<file path="config.mk">
export PLATFORM = asap7
export DESIGN_NAME = riscv_multicycle_ctrl
export DESIGN_NICKNAME = d
export VERILOG_FILES = /design/src/rtl/riscv_multicycle_ctrl.sv
export SDC_FILE = /design/constraint.sdc
export NUM_CORES = 1
export LEC_CHECK = 0
export BUFFER_PORTS_ARGS = -buffer_cell BUFx2_ASAP7_75t_R
export CAP_MARGIN = 0
export CORE_ASPECT_RATIO = 0.7
export CORE_MARGIN = 1.5
export CORE_UTILIZATION = 50
export CORNER = BC
export DETAILED_ROUTE_END_ITERATION = 10
export HOLD_SLACK_MARGIN = 3.0
export PLACE_DENSITY = 0.93
export SYNTH_ARGS = -nofsm -noshare
export SYNTH_HDL_FRONTEND = slang
export SYNTH_SLANG_ARGS = --single-unit
</file>
<file path="constraint.sdc">
# times in ps, capacitances in fF
create_clock -name clk -period 280 [get_ports clk]
set_clock_uncertainty 15 [all_clocks]
set_input_delay 28 -clock clk [delete_from_list [all_inputs] [get_ports clk]]
set_output_delay 28 -clock clk [all_outputs]
set_load 10 [all_outputs]
</file>
<file path="src/rtl/riscv_multicycle_ctrl.sv">
// riscv_multicycle_ctrl
//   Multi-cycle control FSM for an RV32I-subset datapath. It sequences
//   FETCH -> DECODE -> EXEC -> (MEM) -> (WB) and drives every datapath strobe.
//   One memory port is shared by instruction fetch and data access. The block
//   counts retired instructions. It enters a sticky TRAP state on an illegal
//   encoding or when a memory request times out.
//
//   Memory handshake: while mem_req=1 the request is held unchanged. The memory
//   completes it in the cycle where mem_ready=1. mem_ready is ignored whenever
//   mem_req=0. If the request is still pending after MEM_TIMEOUT cycles the
//   FSM traps.
//
// Ports
//   clk, reset            clock; synchronous active-high reset
//   instr[31:0]           instruction register contents (stable DECODE..end)
//   alu_zero              ALU result == 0 (used by branches in EXEC)
//   mem_ready             memory completes the current request this cycle
//   mem_req/mem_sel/mem_we  memory request, address select (0 PC, 1 ALU), store
//   ir_write              load IR from memory read data
//   pc_write/pc_src       PC update enable; 0 = PC+4, 1 = branch target
//   reg_write/wb_sel      write rd; 0 = ALU result, 1 = memory read data
//   alu_src_b/alu_op[3:0] ALU operand B select (1 = imm) and operation
//   trap                  sticky error flag (registered)
//   state[2:0]            FSM state (registered): 0 FETCH 1 DECODE 2 EXEC 3 MEM 4 WB 7 TRAP
//   retired[CNT_W-1:0]    retired-instruction count (registered, wraps)
module riscv_multicycle_ctrl #(
  parameter int MEM_TIMEOUT = 15,
  parameter int CNT_W       = 16
) (
  input  logic             clk,
  input  logic             reset,
  input  logic [31:0]      instr,
  input  logic             alu_zero,
  input  logic             mem_ready,
  output logic             mem_req,
  output logic             mem_sel,
  output logic             mem_we,
  output logic             ir_write,
  output logic             pc_write,
  output logic             pc_src,
  output logic             reg_write,
  output logic             wb_sel,
  output logic             alu_src_b,
  output logic [3:0]       alu_op,
  output logic             trap,
  output logic [2:0]       state,
  output logic [CNT_W-1:0] retired
);

  typedef enum logic [2:0] {
    S_FETCH  = 3'd0,
    S_DECODE = 3'd1,
    S_EXEC   = 3'd2,
    S_MEM    = 3'd3,
    S_WB     = 3'd4,
    S_TRAP   = 3'd7
  } state_t;

  localparam logic [3:0] ALU_ADD  = 4'd0;
  localparam logic [3:0] ALU_SUB  = 4'd1;
  localparam logic [3:0] ALU_AND  = 4'd2;
  localparam logic [3:0] ALU_OR   = 4'd3;
  localparam logic [3:0] ALU_XOR  = 4'd4;
  localparam logic [3:0] ALU_SLL  = 4'd5;
  localparam logic [3:0] ALU_SRL  = 4'd6;
  localparam logic [3:0] ALU_SRA  = 4'd7;
  localparam logic [3:0] ALU_SLT  = 4'd8;
  localparam logic [3:0] ALU_SLTU = 4'd9;

  // The wait counter holds (wait cycle number - 1), so it spans 0..MEM_TIMEOUT-1.
  localparam int WAIT_W = (MEM_TIMEOUT < 2) ? 1 : $clog2(MEM_TIMEOUT);
  localparam logic [WAIT_W-1:0] WAIT_LAST = WAIT_W'(MEM_TIMEOUT - 1);

  state_t             state_q, state_d;
  logic [WAIT_W-1:0]  wait_cnt;
  logic               wait_inc;
  logic               retire_inc;
  logic               trap_q;
  logic [CNT_W-1:0]   retired_q;

  // ---------------- decode ----------------
  logic [6:0] opcode;
  logic [2:0] fn3;
  logic       f7b;
  logic       is_r, is_i, is_load, is_store, is_beq, is_bne, is_branch, legal;
  logic       rd_nonzero;
  logic [3:0] alu_func;
  logic       unused_instr_bits;

  assign opcode     = instr[6:0];
  assign fn3        = instr[14:12];
  assign f7b        = instr[30];
  assign rd_nonzero = (instr[11:7] != 5'd0);

  assign is_r      = (opcode == 7'b0110011);
  assign is_i      = (opcode == 7'b0010011);
  assign is_load   = (opcode == 7'b0000011) && (fn3 == 3'b010);
  assign is_store  = (opcode == 7'b0100011) && (fn3 == 3'b010);
  assign is_beq    = (opcode == 7'b1100011) && (fn3 == 3'b000);
  assign is_bne    = (opcode == 7'b1100011) && (fn3 == 3'b001);
  assign is_branch = is_beq | is_bne;
  assign legal     = is_r | is_i | is_load | is_store | is_branch;

  // Register operands and immediate bits are consumed by the datapath only.
  assign unused_instr_bits = ^{instr[31], instr[29:15]};

  // ALU function for R/I-type. Only R-type uses f7b to pick SUB; I-type 000
  // is always ADD because bit 30 is part of its immediate there.
  always_comb begin
    alu_func = ALU_ADD;
    case (fn3)
      3'b000: alu_func = (is_r && f7b) ? ALU_SUB : ALU_ADD;
      3'b001: alu_func = ALU_SLL;
      3'b010: alu_func = ALU_SLT;
      3'b011: alu_func = ALU_SLTU;
      3'b100: alu_func = ALU_XOR;
      3'b101: alu_func = f7b ? ALU_SRA : ALU_SRL;
      3'b110: alu_func = ALU_OR;
      default: alu_func = ALU_AND;
    endcase
  end

  // ---------------- next state / strobes ----------------
  always_comb begin
    state_d    = state_q;
    wait_inc   = 1'b0;
    retire_inc = 1'b0;
    mem_req    = 1'b0;
    mem_sel    = 1'b0;
    mem_we     = 1'b0;
    ir_write   = 1'b0;
    pc_write   = 1'b0;
    pc_src     = 1'b0;
    reg_write  = 1'b0;
    wb_sel     = 1'b0;
    alu_src_b  = 1'b0;
    alu_op     = ALU_ADD;

    // Reset suppresses every strobe, including a completion in the same cycle.
    if (!reset) begin
      case (state_q)
        S_FETCH: begin
          mem_req = 1'b1;
          if (mem_ready) begin
            ir_write = 1'b1;
            state_d  = S_DECODE;
          end else if (wait_cnt == WAIT_LAST) begin
            state_d = S_TRAP;
          end else begin
            wait_inc = 1'b1;
          end
        end

        S_DECODE: begin
          state_d = legal ? S_EXEC : S_TRAP;
        end

        S_EXEC: begin
          if (is_branch) begin
            alu_op     = ALU_SUB;
            pc_write   = 1'b1;
            pc_src     = (is_beq & alu_zero) | (is_bne & ~alu_zero);
            retire_inc = 1'b1;
            state_d    = S_FETCH;
          end else if (is_load || is_store) begin
            alu_op    = ALU_ADD;
            alu_src_b = 1'b1;
            state_d   = S_MEM;
          end else begin
            alu_op    = alu_func;
            alu_src_b = is_i;
            state_d   = S_WB;
          end
        end

        S_MEM: begin
          mem_req   = 1'b1;
          mem_sel   = 1'b1;
          mem_we    = is_store;
          alu_op    = ALU_ADD;
          alu_src_b = 1'b1;
          if (mem_ready) begin
            if (is_store) begin
              pc_write   = 1'b1;
              retire_inc = 1'b1;
              state_d    = S_FETCH;
            end else begin
              state_d = S_WB;
            end
          end else if (wait_cnt == WAIT_LAST) begin
            state_d = S_TRAP;
          end else begin
            wait_inc = 1'b1;
          end
        end

        S_WB: begin
          reg_write  = rd_nonzero;
          wb_sel     = is_load;
          alu_op     = (is_r || is_i) ? alu_func : ALU_ADD;
          alu_src_b  = is_i;
          pc_write   = 1'b1;
          retire_inc = 1'b1;
          state_d    = S_FETCH;
        end

        S_TRAP: state_d = S_TRAP;

        default: state_d = S_FETCH;
      endcase
    end
  end

  // ---------------- state registers ----------------
  always_ff @(posedge clk) begin
    if (reset) begin
      state_q   <= S_FETCH;
      wait_cnt  <= '0;
      trap_q    <= 1'b0;
      retired_q <= '0;
    end else begin
      state_q <= state_d;
      // Any cycle that does not stay waiting clears the counter, so every
      // entry into FETCH or MEM starts counting from zero.
      if (wait_inc) wait_cnt <= wait_cnt + 1'b1;
      else          wait_cnt <= '0;
      if (state_d == S_TRAP) trap_q <= 1'b1;
      if (retire_inc) retired_q <= retired_q + 1'b1;
    end
  end

  assign state   = state_q;
  assign trap    = trap_q;
  assign retired = retired_q;

endmodule

</file>
==> impl_metrics.ini, run 1 <==
[power_and_ir_drop]
vdd_drop_max_v = 0.00418
net-switching-power_uw = 146
p_sw_share_pct = 40.1
p_int_uw = 218
combinationalPowerShare_pct = 42.8
clkPwrFrac_pct = 15.9
pwr-share-seq_pct = 41.3
p_per_area_nw_per_um2 = 13100
power_leakage_nw = 17.8

[drt]
routedWlPerCell_um = 1.65
drtIter0Drc = 33
drc = 0
drtPass1Iterations = 3
vias = 1921
drt_wl_total_um = 478
ant_nets = 0
vias_per_cell = 6.65

[floorplan]
core_area_um2 = 43.2
start_util_pct = 52.2
rows = 20
die_h_um = 8.62
die-area_um2 = 95.0
ios = 69
die_x_um = 11.0

[setup_path]
crit-reg2reg-launch = retired[5]$_SDFFE_PP0P_
worstPathArrival_ps = 230
endpoint_kind = output pin
r2r_cells = 6
path_max_fanout = 6
cp_slowest_cell = DFFHQNx1
cpPeakStageDelay_ps = 55
critical_path.top_delay_family = simple AND/OR/NAND/NOR gates
worstReg2RegEnd = retired[13]$_SDFFE_PP0P_
worstPathRequired_ps = 237
cp.depth = 6
startpoint_type = flop
reg2reg_slack_ps = 26
setup.worst_path.class = flop to output pin
worst-path-buf-inv = 1
critical_path.most_common_cell = NAND2x1
crit_chain = NOR2x1 -> NAND2x1 -> OR5x1 -> NAND2x1 -> AND2x2 -> BUFx2

[grt]
grt_util_all_layers_pct = 6.21
grt_pass1_wl_um = 795
grt_overflow_total = 0
grt_pass1_vias = 1830
grt_max_degree = 15

[timing]
fmax_mhz = 3670
setup_tns_ps = 0
final.min_clock_period_ps = 273
worstMarginPinSlew_ps = 90.8
fin_crit_sh_pct = 97.4
hold_viol = 0
fin_ws_ps = 7.15
slew_headroom_pct = 71.6
finalMaxSlewViolations = 0
finalSetupViolations = 0
rsz0062_at_grt = false

[place]
port_buffers = 52
gp_congestion = 0.510
dpl.hpwl_um = 402
pre_cts_ws_ps = 18.2

[yosys]
synth_comb_area_leader = simple AND/OR/NAND/NOR gates
yosys.area.top_type = DFFHQNx1
synth.distinct_cells = 28
netlist.area_leader.share_pct = 31.1
ys_seq_area_share_pct = 31.1
ys_seq_elements = 24
synth_cells = 193
yosys.area_share.adder_pct = 0
yosysWarnings = 1
synth_compound_area_share_pct = 23.4
synth-xor-area-share_pct = 3.56
syn_avg_cell_area_um2 = 0.117
synth-simple-area-share_pct = 33.3
synth_nets = 229
syn-cell-area_um2 = 22.5
synthTopCellsByArea = DFFHQNx1, AND3x1, INVx1

[finish]
antenna_cells = 0
drive_gt1_share_pct = 43.8
nFillCells = 245
fin_nets = 286
seq_area_um2 = 7.00
final_cell_mix = BUFx2, INVx1, DFFHQNx1
area_delta_synth_final_pct = 23.7
multi_input_area_um2 = 13.6
final_util_pct = 64.6
final_common_cell = BUFx2

[clock_tree]
cts_hold_buf = 1
cts_resized = 0
clk_pin_slew_ps = 31
cts_root_buffer = BUFx2
numCtsBuffers = 3
htree_levels = 1
clock_path_buffers = 2
cts_setup_buffers = 0
cts_tree = built
clock_latency_ps = 37
clkSinkCount = 24

[hold_path]
whs_endpoint = trap$_SDFFE_PP0P_
hold_depth = 3
min_from = reset
hold_path.class = input pin to flop

[flow_run]
drv_cap = 0

[run_status]
status = completed
==> per-layer routing <==
| metal | share of wire, % | wire length, µm | vias up | global-route usage (%) |
|---|---|---|---|---|
| M2 | 38 | 181 | 979 | 14.1 |
| M4 | 13 | 62 | 35 | 3.59 |
| M7 | 0 | 0 | - | 0 |
| M6 | 0 | 0 | 0 | 0 |
| M1 | - | - | 788 | - |
| M5 | 5.2 | 25 | 0 | 2.03 |
| M3 | 44 | 209 | 119 | 10.8 |
==> worst reg2reg max path: cells and delay by family (launching register included) <==
kind	cells	stage delay [ps]
AOI/OAI and AO/OA	1	28
and+or+nand+nor	5	164
DFF	1	49
==> metrics by stage <==
stage	cell area, µm²	hold WS [ps]	power [mW]	instances
5_1_grt	27.9	7.81	0.374	289
2_1_floorplan	22.5	19.4	0.282	193
3_3_place_gp	27.5	20.7	0.310	284
3_5_place_dp	27.5	22.0	0.311	284
4_1_cts	27.9	6.65	0.365	289
6_report	27.9	7.27	0.364	289
==> state kept, by name (all words and copies together), names as in the netlist <==
| signal | flops |
|---|---|
| retired | 16 |
| wait_cnt | 4 |
| state | 3 |
| trap | 1 |
==> cell type report <==
cell class              count  share of cell area (%)
clock buffers               3                   0.785
clock inverters             1                   0.262
inverters                  33                    5.18
multi-input cells         129                    48.7
flip-flops and latches     24                    25.1
well taps                  40                    4.19
repair buffers             59                    15.8
==> Yosys cell counts <==
cell type,count
BUFx2,7
OAI22x1,1
XOR2x2,2
OA33x2,1
AND2x2,11
NOR3x1,5
OR4x1,9
DFFHQNx1,24
OA21x2,11
OAI21x1,7
INVx1,33
NAND2x1,7
AOI221x1,1
AOI211x1,1
OR3x2,2
XNOR2x2,3
AO21x1,9
OR5x1,3
OR3x1,9
AND5x1,1
AOI22x1,1
AO32x1,3
OR2x2,5
NOR2x1,7
AND3x1,17
AND4x1,2
OA211x2,10
OA31x2,1
==> power groups by stage <==
| stage | logic, mW | registers (mW) | clock network (mW) |
|---|---|---|---|
| final | 0.156 | 0.150 | 0.0580 |
| after global routing | 0.162 | 0.151 | 0.0611 |
| after CTS | 0.157 | 0.150 | 0.0582 |
| after detailed placement | 0.156 | 0.156 | 0 |
| after global placement | 0.154 | 0.155 | 0 |
| after floorplan | 0.128 | 0.154 | 0 |
==> worst max path at each step <==
stage                                    to  slack, ps           startpoint
global route                       pc_write       0.07  state[1]$_SDFF_PP0_
CTS                                pc_write          8  state[1]$_SDFF_PP0_
floorplan           retired[9]$_SDFFE_PP0P_         17  state[0]$_SDFF_PP0_
global placement    retired[4]$_SDFFE_PP0P_         20            instr[13]
finish                             pc_write          7  state[1]$_SDFF_PP0_
detailed placement  retired[4]$_SDFFE_PP0P_         18            instr[13]
==> kinds of logic after synthesis <==
logic type / count (synthesis)
AND/OR/NAND/NOR: 78
AO/OA/AOI/OAI: 46
buffers and inverters: 40
flip-flops: 24
XOR/XNOR: 5
Note: power is estimated with default switching activity, not from simulation.
==> inputs of run 2 (changes only) <==
- CELL_PAD_IN_SITES_DETAIL_PLACEMENT: not set -> 0
- CELL_PAD_IN_SITES_GLOBAL_PLACEMENT: not set -> 1
- CORE_UTILIZATION: 50 -> 37
==> impl_metrics.ini, run 2 (same netlist as run 1, synthesis figures left out) <==
[run_status]
status = completed

[finish]
final_cell_mix = BUFx2, INVx1, DFFHQNx1
nFillCells = 302
fin_nets = 290
stdcell_area_um2 = 28.4
antenna_cells = 0
final_common_cell = BUFx2
final_util_pct = 49.3
area_delta_synth_final_pct = 26.3
fin_cells = 299
drive_gt1_share_pct = 45.1
largest_reg_flops = 16

[setup_path]
setup.worst_path.class = flop to output pin
worstPathArrival_ps = 226
path_max_fanout = 5
crit_chain = NOR2x1 -> NAND2x1 -> OR5x1 -> NAND2x1 -> AND2x2 -> BUFx2
cp_slowest_cell = DFFHQNx1
cpPeakStageDelay_ps = 52
worstPathRequired_ps = 237
critical_path.most_common_cell = NAND2x1
startpoint_type = flop
endpoint_kind = output pin

[timing]
hold_viol = 0
finalSetupViolations = 0
worstMarginPinSlew_ps = 47.2
fmax_mhz = 3720
fin_crit_sh_pct = 96.1
setup_tns_ps = 0
fin_ws_ps = 10.9
finalMaxSlewViolations = 0
slew_headroom_pct = 85.2
whs_ps = 7.02
rsz0062_at_grt = false
final.min_clock_period_ps = 269

[drt]
drtPass1Iterations = 2
vias_per_cell = 6.74
ant_nets = 0
dr_wl_m3_um = 222
routedWlPerCell_um = 1.67
vias = 2015
drc = 0
wl_m2_um = 192
drt_wl_total_um = 498
dr_wl_m4_um = 52
drtIter0Drc = 48

[grt]
grt_max_degree = 15
grt_pass1_vias = 1818
grt_util_all_layers_pct = 5.13
grt_pass1_wl_um = 804
grt_overflow_total = 0

[floorplan]
start_util_pct = 39.1
die_x_um = 12.3
die_h_um = 9.53
die-area_um2 = 117
core_area_um2 = 57.7
ios = 69
rows = 23

[clock_tree]
numCtsBuffers = 3
cts_root_buffer = BUFx2
htree_levels = 1
clk_pin_slew_ps = 30
clock_latency_ps = 37
cts_tree = built
clkSinkCount = 24
clock_path_buffers = 2

[hold_path]
hold_path.class = input pin to flop

[power_and_ir_drop]
vdd_drop_max_v = 0.00479
power_uw = 374
p_per_area_nw_per_um2 = 13100
power_leakage_nw = 18.4

[flow_run]
drv_cap = 0

[place]
post_dp_cell_area_um2 = 27.8
pre_cts_ws_ps = 23.5
port_buffers = 52
gp_congestion = 0.531
dpl.hpwl_um = 405
dp_cells = 291
-- run 2: power by group --
group,total [mW],internal [mW],switching [mW]
registers,0.150,0.142,0.00798
logic,0.160,0.0622,0.0982
clock network,0.0631,0.0233,0.0398
total,0.374,0.228,0.146
-- run 2: routing by layer --
| metal | vias to the layer above | GRT usage (%) | share of wire (%) |
|---|---|---|---|
| M1 | 796 | - | - |
| M2 | 1042 | 12.1 | 39 |
| M3 | 138 | 8.92 | 45 |
| M4 | 39 | 2.49 | 10 |
| M5 | 0 | 1.66 | 6.0 |
| M6 | 0 | 0 | 0 |
| M7 | - | 0 | 0 |
-- run 2: repair_timing --
action / 4_1_cts / 5_1_grt
hold endpoints to repair: 6 / 0
setup buffers: 0 / 3
setup endpoints to repair: 0 / 1
resized for setup: 0 / 1
hold buffers: 1 / 0
-- run 2: critical path: cells and delay by family, from the launching register on --
kind / cells / cell delay (ps)
flip-flops: 1 / 52
buffers and inverters: 1 / 26
AND/OR/NAND/NOR: 5 / 110
-- run 2: path summary, 6_finish.rpt --
path,startpoint,to,slack [ps],depth (start not counted)
worst max-delay path,state[0]$_SDFF_PP0_,pc_write,11,6
worst min-delay path,reset,trap$_SDFFE_PP0P_,7,3
worst max register to register,retired[4]$_SDFFE_PP0P_,retired[13]$_SDFFE_PP0P_,26,6
worst min register to register,trap$_SDFFE_PP0P_,trap$_SDFFE_PP0P_,22,1
-- run 2: layout make-up --
class / instances / area, µm² / area share, %
clock buffer: 4 / 0.335 / 1.18
inverter: 33 / 1.44 / 5.07
multi-input combinational: 129 / 13.6 / 47.7
sequential: 24 / 7.01 / 24.7
tap: 46 / 1.34 / 4.72
timing repair buffer: 63 / 4.74 / 16.7
==> inputs of run 3 (changes only) <==
- BUFFER_PORTS_ARGS: -buffer_cell BUFx2_ASAP7_75t_R -> not set
- CORE_UTILIZATION: 37 -> 46
- DONT_BUFFER_PORTS: not set -> 1
- PLACE_DENSITY: 0.93 -> 0.92
==> impl_metrics.ini, run 3 (same netlist as run 1, synthesis figures left out) <==
[grt]
grt_max_degree = 15
grt_overflow_total = 0
grt_util_all_layers_pct = 6.10
grt_pass1_vias = 1620
grt_pass1_wl_um = 779

[finish]
drive_gt1_share_pct = 31.4
fin_nets = 241
largest_reg_flops = 16
final_cell_mix = INVx1, DFFHQNx1, AND3x1
nFillCells = 281
antenna_cells = 0
seq_area_um2 = 7.00
multi_input_area_um2 = 13.6
area_delta_synth_final_pct = 9.84
final_common_cell = INVx1

[setup_path]
setup.worst_path.class = flop to output pin
endpoint_kind = output pin
path_max_fanout = 6
worstPathArrival_ps = 220
startpoint_type = flop
worstPathRequired_ps = 237

[drt]
drc = 0
ant_nets = 0
vias = 1805
drtPass1Iterations = 2
vias_per_cell = 7.34
drt_wl_total_um = 490
drtIter0Drc = 23
routedWlPerCell_um = 1.99

[timing]
slew_headroom_pct = 70.9
worstMarginPinSlew_ps = 93.1
fmax_mhz = 3800
finalMaxSlewViolations = 0
hold_viol = 0
final.min_clock_period_ps = 263
setup_tns_ps = 0
rsz0062_at_grt = false
finalSetupViolations = 0
fin_crit_sh_pct = 94.0

[clock_tree]
clock_latency_ps = 36
cts_setup_buffers = 0
numCtsBuffers = 3
cts_tree = built
htree_levels = 1
clkSinkCount = 24
clk_pin_slew_ps = 30
clock_path_buffers = 2
cts_root_buffer = BUFx2

[power_and_ir_drop]
p_int_uw = 217
power_uw = 357
net-switching-power_uw = 140
combinationalPowerShare_pct = 40.2
p_per_area_nw_per_um2 = 14400
p_sw_share_pct = 39.3
power_leakage_nw = 15.3
clkPwrFrac_pct = 17.7
vdd_drop_max_v = 0.00435
pwr-share-seq_pct = 42.1

[flow_run]
drv_cap = 0

[place]
gp_congestion = 0.514
port_buffers = 0
dpl.hpwl_um = 392

[floorplan]
die_h_um = 8.86
rows = 21
die_x_um = 11.4
core_area_um2 = 47.2
ios = 69
start_util_pct = 47.8
die-area_um2 = 101

[hold_path]
hold_path.class = input pin to flop

[run_status]
status = completed
run 3: cell count changes in the layout (fill, tap and decap cells not counted):
cell      before  now
BUFx2         56    7
DFFHQNx1      23   24
DFFHQNx2       1    0
run 3: timing repair:
item / in CTS / in global routing
endpoints found under the hold margin: 14 / 0
hold buffers: 4 / 0
gates resized for setup: 0 / 0
run 3: path summary, 6_finish.rpt:
| kind | start | to | slack [ps] | cells after the start |
|---|---|---|---|---|
| worst max-delay path | state[1]$_SDFF_PP0_ | pc_write | 17 | 5 |
| worst min-delay path | mem_ready | state[0]$_SDFF_PP0_ | 7 | 4 |
| worst max register to register | retired[4]$_SDFFE_PP0P_ | retired[13]$_SDFFE_PP0P_ | 26 | 6 |
| worst min register to register | retired[14]$_SDFFE_PP0P_ | retired[14]$_SDFFE_PP0P_ | 30 | 1 |
run 3: per-stage QoR:
step,cells,cell area [µm²],worst slack [ps],utilization [%],hold slack (ps)
5_1_grt,246,24.7,10.4,52.5,6.73
6_report,246,24.7,16.9,52.5,6.74
2_1_floorplan,193,22.5,17.4,-,19.4
3_5_place_dp,238,24.1,24.0,51.1,10.3
4_1_cts,246,24.7,17.6,52.5,5.95
3_3_place_gp,238,24.1,24.6,51.1,10.2
run 3: cell type report:
cell class	instances	share of cell area, %
timing repair buffer	14	4.71
clock buffer	4	1.36
sequential	24	28.3
multi-input combinational	129	54.9
inverter	33	5.83
tap	42	4.95
run 3: power groups by stage:
| stage | registers [mW] | clock network, mW | logic, mW |
|---|---|---|---|
| final | 0.150 | 0.0631 | 0.144 |
| after global routing | 0.151 | 0.0683 | 0.149 |
| after CTS | 0.150 | 0.0644 | 0.144 |
| after detailed placement | 0.156 | 0 | 0.141 |
| after global placement | 0.156 | 0 | 0.140 |
| after floorplan | 0.154 | 0 | 0.128 |
run 3: routing by layer:
metal / vias up / wire length [µm] / track usage, %
M2: 948 / 199 / 14.5
M4: 37 / 64 / 3.44
M7: - / 0 / 0
M5: 0 / 36 / 2.56
M1: 698 / - / -
M6: 0 / 0 / 0
M3: 122 / 189 / 9.76
run 3: worst max-delay path: stages (launching register included):
cell and delay [ps]:
DFFHQNx1 55, NOR2x1 24, NAND2x1 9, OR5x1 40, NAND2x1 22, AND2x2 33
